--- src/rtl/mt_pkg.sv ---
// mt_pkg: constants and the checker state type shared by the memory-tester
// blocks (sequence checker, game controller, display path).
package mt_pkg;

    localparam int MAX_DIGITS = 7;
    localparam int DIGIT_W    = 4;
    localparam int STORE_W    = MAX_DIGITS * DIGIT_W;
    localparam int IDX_W      = 3;
    localparam int LEVEL_W    = 4;

    typedef enum logic [1:0] {
        IDLE  = 2'd0,
        ENTRY = 2'd1,
        WIN   = 2'd2,
        LOSE  = 2'd3
    } chk_state_t;

    // Level 0 still plays one digit; anything past the store depth plays all of it.
    function automatic logic [IDX_W-1:0] clamp_len(input logic [LEVEL_W-1:0] level);
        if (level == '0)
            return IDX_W'(1);
        else if (level > LEVEL_W'(MAX_DIGITS))
            return IDX_W'(MAX_DIGITS);
        else
            return level[IDX_W-1:0];
    endfunction

endpackage

--- src/rtl/digit_sel.sv ---
// digit_sel: picks digit k of an L-digit sequence out of the packed store.
// The last-generated digit sits at the LSBs, so digit k lives (L-1-k) nibbles up.
module digit_sel
    import mt_pkg::*;
(
    input  logic [STORE_W-1:0] snapshot,
    input  logic [IDX_W-1:0]   len,
    input  logic [IDX_W-1:0]   idx,
    output logic [DIGIT_W-1:0] digit
);

    logic [IDX_W-1:0] pos;

    // Shift the wanted nibble down to bit 0 and keep only that nibble.
    always_comb begin
        pos   = len - idx - IDX_W'(1);
        digit = DIGIT_W'(snapshot >> (pos * DIGIT_W));
    end

endmodule

--- config.mk ---
export PLATFORM = asap7
export DESIGN_NAME = digit_sel
export DESIGN_NICKNAME = d
export VERILOG_FILES = /design/src/rtl/mt_pkg.sv /design/src/rtl/digit_sel.sv
export SDC_FILE = /design/constraint.sdc
export NUM_CORES = 1
export LEC_CHECK = 0
export BUFFER_PORTS_ARGS = -buffer_cell BUFx3_ASAP7_75t_R
export CELL_PAD_IN_SITES_DETAIL_PLACEMENT = 1
export CELL_PAD_IN_SITES_GLOBAL_PLACEMENT = 1
export CORE_AREA = 1 1 6.3 5.4
export CORNER = BC
export DETAILED_ROUTE_END_ITERATION = 7
export DIE_AREA = 0 0 7.3 6.4
export PLACE_DENSITY = 0.88
export SYNTH_ARGS = -nofsm -noshare
export SYNTH_HDL_FRONTEND = slang
export SYNTH_SLANG_ARGS = --single-unit
--- constraint.sdc ---
# times in ps, capacitances in fF
create_clock -name vclk -period 290
set_clock_uncertainty 5 [all_clocks]
set_input_delay 72.5 -clock vclk [all_inputs]
set_output_delay 72.5 -clock vclk [all_outputs]
set_load 2 [all_outputs]
Yosys cells after proc, flatten, opt, wreduce, memory -nomap -nowiden
Index checks and enable logic that the tools add are counted.
Widths: inputs -> output; s select.
{ "word_totals": {"ramBits": 0, "output_inout_bits": 4, "mem_count": 0, "latch_bits": 0, "wordCells": 3, "register_bits": 0, "rom_bits": 0, "input_bits": 34} }
{ "classes": {"n_eq_ne": 0, "order_cmp": 0, "mux": 0, "div": 0, "bitwise": 0, "n_reduce_logical": 0, "addsub": 2, "shift": 1, "multipliers": 0} }
{ "op_table": {"columns": ["op", "count"], "rows": [
  ["$shr 28x5->4", 1],
  ["$sub 3x1->3 const B", 1],
  ["$sub 3x3->3", 1]
]} }

Longest topological paths before layout
Gate-level depths: netlist of run 1.
{ "depth": {"depth_word": 3, "mapped_depth": 7} }

Worst setup path after synthesis of run 1
Ideal clock, no wire load.
{ "synth_path": {"path_type": "in2out", "from": "input port idx[0]", "to": "output port digit[2]", "arrival_time_ps": 202.9, "path_stages": 7, "n_path_buf": 0, "path_slack_ps": 9.6, "cell_sequence": "INVx1 -> NAND2x1 -> FAx1 -> XNOR2x2 -> XOR2x2 -> OR4x1 -> AND4x2"} }
{ "synth_between": {"elab_chain_len": 3} }
{ "synth_rtl": {"columns": ["element", "line_no", "rtl"], "rows": [
  ["start: declaration", "digit_sel.sv:8", "input logic [IDX_W-1:0] idx,"],
  ["$sub 3x3->3", "digit_sel.sv:16", "pos = len - idx - IDX_W'(1);"],
  ["$sub 3x1->3", "digit_sel.sv:16", null],
  ["$shr 28x5->4", "digit_sel.sv:17", "digit = DIGIT_W'(snapshot >> (pos * DIGIT_W));"],
  ["end: declaration", "digit_sel.sv:9", "output logic [DIGIT_W-1:0] digit"]
]} }
Every way passes these cells.

Worst setup path in the final report of run 1
Ends and elaborated chain as after synthesis.

==> flow_summary.yaml, run 1 <==
critical_path:
  path_delay_family: "XOR/XNOR gates"
  critPathMaxStageDelay_ps: 33
  worstPathArrival_ps: 229
  crit_chain: "BUFx12f > INVx5 > NAND2x2 > FAx1 > XNOR2x2 > XOR2x2 > OR4x1 > AND4x2 > BUFx3"
  required_ps: 213
  crit_path_max_fanout: 8
  path_class: "in2out"
  crit_buf_inv: 3
  critPathSlowestCell: "XOR2x2"
  crit_path_start_kind: "primary input"
  critPathCaptureType: "output port"
timing:
  max_freq_mhz: 3270
  period_share: 1.06
  fin_setup_tns_ps: -61.9
  finalSetupViolCount: 4
  whs_ps: 208
  final.setup.worst_slack_ps: -16.2
  rsz0062_at_grt: "true"
  finalHoldViolations: 0
  timing.slew.headroom: 0.821
  slew_violations: 0
  tightest_slew_ps: 57.4
  fin_crit_ps: 306
layout:
  multi_input_area_um2: 5.67
  stdcell_count: 133
  drive_above_1_share: 0.792
  design_area_um2: 10.7
  fin_nets: 138
  nFillCells: 197
  nClkBuffers: 0
  post-route-util: 0.474
  diodes: 0
  synthToLayoutAreaGrowth_pct: 77.8
  seq_cells: 0
  layout.area.seq_um2: 0
logic_synthesis:
  synth_compound_area_frac: 0
  synth-xor-area-share: 0.138
  netlist_instances: 61
  yosysUniqueCellTypes: 13
  synth_area_leaders: "AND2x2 (41%), OR4x1 (20%), AND4x2 (7.7%)"
  yosys.area.top_type_share: 0.406
  synth_simple_gate_area_frac: 0.758
  synth_area_leader_cell: "AND2x2"
  synthAdderAreaFrac: 0.0338
  synth_comb_area_leader: "simple AND/OR/NAND/NOR gates"
  netlist_area_um2: 6.04
  yosys_warnings: 1
  syn_nets: 96
  avgSynthCellArea_um2: 0.0990
  synth_seq_area_share: 0
drt:
  vias: 675
  drtIter0Drc: 4
  wl_m2_um: 78
  drt.antenna.violating_nets: 0
  drt-pass1-iter-count: 2
  finalWirelength_um: 189
  via_per_inst: 5.08
  dr_wl_m4_um: 22
  m3_length_um: 76
  routedWlPerCell_um: 1.42
  drc: 0
placement:
  gp_congestion: 0.479
  hpwl_um: 169
  placed_area_um2: 10.4
  place_ws_ps: -21.5
  dp_cells: 133
  io_buffers: 38
pwr:
  static-leakage-power_nw: 8.55
  internal_power_mw: 0.0533
  combPwrFrac: 1.000
  p_per_area_mw_per_mm2: 7980
  power_frac_clock: 0
  p_sw_mw: 0.0324
  swShare: 0.378
  power_mw: 0.0857
  ir_drop_uv: 1630
  seq_power_share: 0
floorplanning:
  core_area_um2: 22.6
  core.rowCount: 16
  start_util: 0.267
  io_pins: 38
  die_area_um2: 46.7
  die_height_um: 6.40
  die-width_um: 7.30
clocking:
  cts_setup_buffers: 0
  hold_buffers: 0
global_routing:
  grt_usage: 0.0502
  grt_pass1_vias: 773
  overflow: 0
  grt_max_degree: 13
  grt_pass1_wl_um: 314
worst_hold_path:
  holdPathEnd: "digit[3]"
  hold_depth: 5
  hold_class: "in2out"
  hp-start: "snapshot[27]"
flow_run:
  drv_cap: 0
status:
  violations: "negative setup slack"
  status: "finished with violations"
## layout make-up
class              instances  area share
inverters                  3      0.0177
multi-input cells         55       0.529
well taps                 32      0.0870
repair buffers            43       0.367
## worst min-delay path: cells and delay by family
kind | cells | cell delay, ps
AND/OR/NAND/NOR | 3 | 45
buffers and inverters | 2 | 22
## layer usage
layer / global-route usage / vias to the layer above / share of wire
M1: - / 287 / -
M2: 0.115 / 331 / 0.41
M3: 0.0915 / 42 / 0.40
M4: 0.0269 / 15 / 0.12
M5: 0.0146 / 0 / 0.058
M6: 0 / 0 / 0
M7: 0 / - / 0
## repair_timing
action | CTS | global route
pin swaps | 8 | 2
cloned | 0 | 0
resized for setup | 8 | 0
endpoints found under the setup margin | 4 | 4
endpoints found under the hold margin | 0 | 0
## synthesized netlist by cell type
master	count
BUFx6f	1
XOR2x1	1
AND2x2	28
OR3x1	4
OR4x1	12
XNOR2x1	1
INVx1	3
FAx1	1
NAND2x1	1
AND4x2	4
BUFx2	2
XNOR2x2	2
XOR2x2	1
## power groups by stage
stage | Combinational [mW] | Clock (mW) | Sequential, mW
3_3_place_gp | 0.0836 | 0 | 0
2_1_floorplan | 0.0544 | 0 | 0
4_1_cts | 0.0864 | 0 | 0
3_5_place_dp | 0.0847 | 0 | 0
6_report | 0.0857 | 0 | 0
5_1_grt | 0.0892 | 0 | 0
## how the worst max path moves through the flow
stage / start / end / slack [ps] / cells after the start
after global placement: idx[0] / digit[2] / -18 / 9
after detailed placement: idx[0] / digit[0] / -22 / 9
after global routing: idx[0] / digit[2] / -20 / 9
final: idx[0] / digit[2] / -16 / 9
after floorplan: idx[0] / digit[2] / 10 / 7
after CTS: idx[0] / digit[2] / -17 / 9
## cell usage in the layout (no fill, tap or decap)
cell      n
BUFx12f   1
FAx1      1
INVx1     2
BUFx3    42
XNOR2x1   1
NAND2x2   1
OR4x1    12
AND2x2   28
XOR2x1    1
INVx5     1
XNOR2x2   2
AND4x2    4
OR3x1     4
XOR2x2    1
## logic make-up after synthesis
family	after synthesis
xor gates and xnor gates	5
adders and majority gates	1
buffers and inverters	6
and+or+nand+nor	49
(Power assumes the default switching activity.)
==> run 2: changes to the inputs <==
Settings changed: ABC_AREA set to 1, CORE_AREA 1 1 6.3 5.4 to 1 1 6.5 5.6, DIE_AREA 0 0 7.3 6.4 to 0 0 7.5 6.6, PLACE_DENSITY 0.88 to 0.89.
==> run 2 against run 1 <==
Compared with the run above:
- the run still ends with negative setup slack unresolved
- area after synthesis increased by 21%
- critical path type unchanged
- final area up 21%
- die area up 6.0%
==> flow_summary.yaml, run 2 <==
floorplanning:
  die_height_um: 6.60
  core_area_um2: 23.6
  die-width_um: 7.50
  io_pins: 38
  core.rowCount: 16
  start_util: 0.311
  die_area_um2: 49.5
placement:
  dp_cells: 145
  hpwl_um: 191
  placed_area_um2: 12.0
  gp_congestion: 0.480
  place_ws_ps: -35.8
  io_buffers: 38
worst_hold_path:
  hold_class: "in2out"
layout:
  nFillCells: 185
  layout.area.seq_um2: 0
  final_common_cell: "BUFx3"
  nClkBuffers: 0
  diodes: 0
  synthToLayoutAreaGrowth_pct: 77.5
  fin_nets: 152
  seq_cells: 0
  design_area_um2: 13.0
  multi_input_area_um2: 7.17
  stdcell_count: 147
  post-route-util: 0.551
  drive_above_1_share: 0.600
  mostFrequentLayoutCells: "BUFx3 (46), NOR2x1 (20), OAI21x1 (20)"
timing:
  period_share: 1.07
  final.setup.worst_slack_ps: -21.0
  finalHoldViolations: 0
  max_freq_mhz: 3220
  tightest_slew_ps: 50.7
  timing.slew.headroom: 0.841
  fin_setup_tns_ps: -81.9
  rsz0062_at_grt: "true"
  fin_crit_ps: 311
  finalSetupViolCount: 4
  slew_violations: 0
  whs_ps: 190
pwr:
  power_mw: 0.111
  seq_power_share: 0
  internal_power_mw: 0.0549
  p_sw_mw: 0.0565
  power_frac_clock: 0
  static-leakage-power_nw: 8.76
  p_per_area_mw_per_mm2: 8580
  swShare: 0.507
  combPwrFrac: 1.000
  ir_drop_uv: 2380
global_routing:
  grt_usage: 0.0568
  grt_pass1_wl_um: 372
  grt_max_degree: 13
  overflow: 0
  grt_pass1_vias: 794
critical_path:
  critPathCaptureType: "output port"
  crit_path_max_fanout: 8
  required_ps: 213
  crit_path_start_kind: "primary input"
  crit_chain: "BUFx12f > INVx5 > NAND2x2 > FAx1 > BUFx3 > INVx5 > OAI21x1 > OAI21x1 > NAND2x1 > NAND2x2 > BUFx3"
  critPathMaxStageDelay_ps: 38
  critPathSlowestCell: "FAx1"
  path_class: "in2out"
  crit_buf_inv: 5
  worstPathArrival_ps: 233
  path_delay_family: "buffers and inverters"
logic_synthesis:
  synth_area_leader_cell: "OAI21x1"
  avgSynthCellArea_um2: 0.106
  syn_nets: 104
  netlist_area_um2: 7.32
  ys_top_cells_by_count: "NOR2x1 (20), OAI21x1 (20), NAND2x1 (9)"
  yosys.area.top_type_share: 0.319
  yosysUniqueCellTypes: 13
  yosys_warnings: 1
  synth_seq_area_share: 0
  netlist_instances: 69
  synth_area_leaders: "OAI21x1 (32%), NOR2x1 (24%), NAND2x1 (11%)"
flow_run:
  drv_cap: 0
drt:
  drt-pass1-iter-count: 2
  drc: 0
  drt.antenna.violating_nets: 0
  vias: 724
  via_per_inst: 4.93
  routedWlPerCell_um: 1.44
  drtIter0Drc: 9
  finalWirelength_um: 212
status:
  status: "finished with violations"
  violations: "negative setup slack"
run 2: cell types whose count changed after synthesis, sizes merged:
| cell | change |
|---|---|
| OR4 | -12 |
| OAI21 | +20 |
| NAND2 | +12 |
| INV | +1 |
| AND2 | -24 |
| AND4 | -4 |
| NOR2 | +20 |
| XNOR2 | -2 |
| XOR2 | +1 |
| OR3 | -4 |
run 2: per-layer routing:
metal,wire length [µm],part of all wire,up-vias,track usage
M6,0,0,0,0
M2,86,0.41,364,0.127
M7,0,0,-,0
M3,96,0.45,42,0.116
M4,22,0.10,8,0.0212
M1,-,-,310,-
M5,7,0.033,0,0.00977
run 2: kinds of logic after synthesis:
group,Yosys count,share of synthesized area
compound gates,20,0.319
xor+xnor,4,0.0876
buf+inv,7,0.0916
simple gates,37,0.474
fa+ha+maj,1,0.0279
run 2: worst paths after layout:
check	start	endpoint	slack, ps	cells after the start
worst min-delay path	snapshot[7]	digit[3]	190	6
worst max-delay path	idx[0]	digit[1]	-21	11
run 2: area by class of cell:
class	instances	area share
tap	32	0.0718
multi-input combinational	62	0.552
inverter	4	0.0236
timing repair buffer	49	0.352
run 2: power groups by stage:
stage / combinational [mW] / sequential, mW / clock, mW
floorplan: 0.0682 / 0 / 0
global placement: 0.102 / 0 / 0
detailed placement: 0.103 / 0 / 0
CTS: 0.112 / 0 / 0
global route: 0.116 / 0 / 0
finish: 0.111 / 0 / 0
run 2: what timing repair did:
action	4_1_cts	5_1_grt
endpoints found under the hold margin	0	0
pin swaps	17	7
hold buffers	0	0
resized for setup	19	0
setup endpoints to repair	4	4
setup buffers	1	1
==> run 3: changes to the inputs <==
Settings changed: TNS_END_PERCENT set to 10.
==> run 3 against run 2 <==
Compared with the run above:
- the flow still finishes with violations (negative setup slack)
- setup slack worse by 0.41 ps
- first-iteration DRC count fell by 22%
- final area fell by 1.1%
- utilization is 0.62 points lower
- wire length did not move
- critical path depth did not move
- power down 1.0%
- combinational power hardly changed
- highest routed layer unchanged
==> flow_summary.yaml, run 3 (synthesized netlist as in run 2, its figures left out) <==
layout:
  synthToLayoutAreaGrowth_pct: 75.5
  layout.area.seq_um2: 0
  mostFrequentLayoutCells: "BUFx3 (45), NOR2x1 (20), OAI21x1 (20)"
  diodes: 0
  fin_nets: 151
  design_area_um2: 12.8
  stdcell_count: 146
  drive_above_1_share: 0.588
  nClkBuffers: 0
  final_common_cell: "BUFx3"
  seq_cells: 0
drt:
  finalWirelength_um: 212
  drc: 0
  drt.antenna.violating_nets: 0
  drt-pass1-iter-count: 2
  via_per_inst: 4.97
  drtIter0Drc: 7
  vias: 725
  routedWlPerCell_um: 1.45
timing:
  final.setup.worst_slack_ps: -21.4
  tightest_slew_ps: 50.6
  fin_crit_ps: 311
  max_freq_mhz: 3210
  fin_setup_tns_ps: -83.1
  rsz0062_at_grt: "true"
  slew_violations: 0
  timing.slew.headroom: 0.842
  finalHoldViolations: 0
  finalSetupViolCount: 4
  period_share: 1.07
clocking:
  hold_buffers: 0
global_routing:
  grt_max_degree: 13
  grt_usage: 0.0561
  grt_pass1_wl_um: 366
  overflow: 0
  grt_pass1_vias: 786
critical_path:
  critPathCaptureType: "output port"
  critPathSlowestCell: "FAx1"
  crit_path_start_kind: "primary input"
  required_ps: 213
  crit_path_max_fanout: 8
  path_class: "in2out"
  critPathMaxStageDelay_ps: 38
  worstPathArrival_ps: 234
  crit_chain: "BUFx12f > INVx5 > NAND2x2 > FAx1 > BUFx3 > INVx5 > OAI21x1 > OAI21x1 > NAND2x1 > NAND2x2 > BUFx3"
  cp-startpoint: "idx[0]"
floorplanning:
  die_area_um2: 49.5
  die-width_um: 7.50
  core_area_um2: 23.6
  io_pins: 38
  die_height_um: 6.60
  start_util: 0.311
  core.rowCount: 16
flow_run:
  drv_cap: 0
worst_hold_path:
  hold_class: "in2out"
  hp-start: "snapshot[4]"
placement:
  io_buffers: 38
  placed_area_um2: 12.0
  hpwl_um: 191
  dp_cells: 145
  gp_congestion: 0.480
pwr:
  swShare: 0.507
  internal_power_mw: 0.0544
  combPwrFrac: 1.000
  ir_drop_uv: 2360
  power_frac_clock: 0
  static-leakage-power_nw: 8.62
  p_sw_mw: 0.0560
  seq_power_share: 0
  p_per_area_mw_per_mm2: 8590
status:
  status: "finished with violations"
  violations: "negative setup slack"
-- run 3: cell count changes in the layout (fill, tap and decap cells not counted), sizes merged --
cell and delta:
BUF -1
-- run 3: power by group through the flow --
stage / Combinational [mW] / Clock [mW] / Sequential, mW
6_report: 0.110 / 0 / 0
5_1_grt: 0.115 / 0 / 0
4_1_cts: 0.111 / 0 / 0
3_5_place_dp: 0.103 / 0 / 0
3_3_place_gp: 0.102 / 0 / 0
2_1_floorplan: 0.0682 / 0 / 0
-- run 3: critical path: cells and delay by family --
family / cells / cell delay, ps
and+or+nand+nor: 3 / 29
AOI/OAI and AO/OA: 2 / 22
adders and majority gates: 1 / 38
buffers and inverters: 5 / 68
-- run 3: per-layer routing --
metal  track usage  wire (µm)  vias up
M1               -          -      308
M2           0.123         85      359
M3           0.116         94       50
M4          0.0212         24        8
M5         0.00977          7        0
M6               0          0        0
M7               0          0        -
-- run 3: stage by stage --
step | util | hold WS [ps] | total power [mW] | worst slack [ps]
3_3_place_gp | 0.510 | 190 | 0.102 | -28.3
2_1_floorplan | - | 168 | 0.0682 | 4.23
6_report | 0.545 | 190 | 0.110 | -21.4
3_5_place_dp | 0.510 | 190 | 0.103 | -35.8
4_1_cts | 0.545 | 190 | 0.111 | -21.0
5_1_grt | 0.545 | 192 | 0.115 | -30.3
-- run 3: what timing repair did --
item | 4_1_cts | 5_1_grt
pin swaps | 13 | 4
setup endpoints to repair | 4 | 4
hold endpoints to repair | 0 | 0
gates resized for setup | 18 | 0
setup buffers | 1 | 0
-- run 3: area by class of cell --
cell class	instances	area (µm²)
timing repair buffer	48	4.49
inverter	4	0.306
tap	32	0.933
fill	187	10.7
multi-input combinational	62	7.12
-- run 3: path summary, 6_finish.rpt --
| check | endpoint | slack [ps] | depth (start not counted) |
|---|---|---|---|
| worst max-delay path | digit[0] | -21 | 11 |
| worst min-delay path | digit[0] | 190 | 6 |
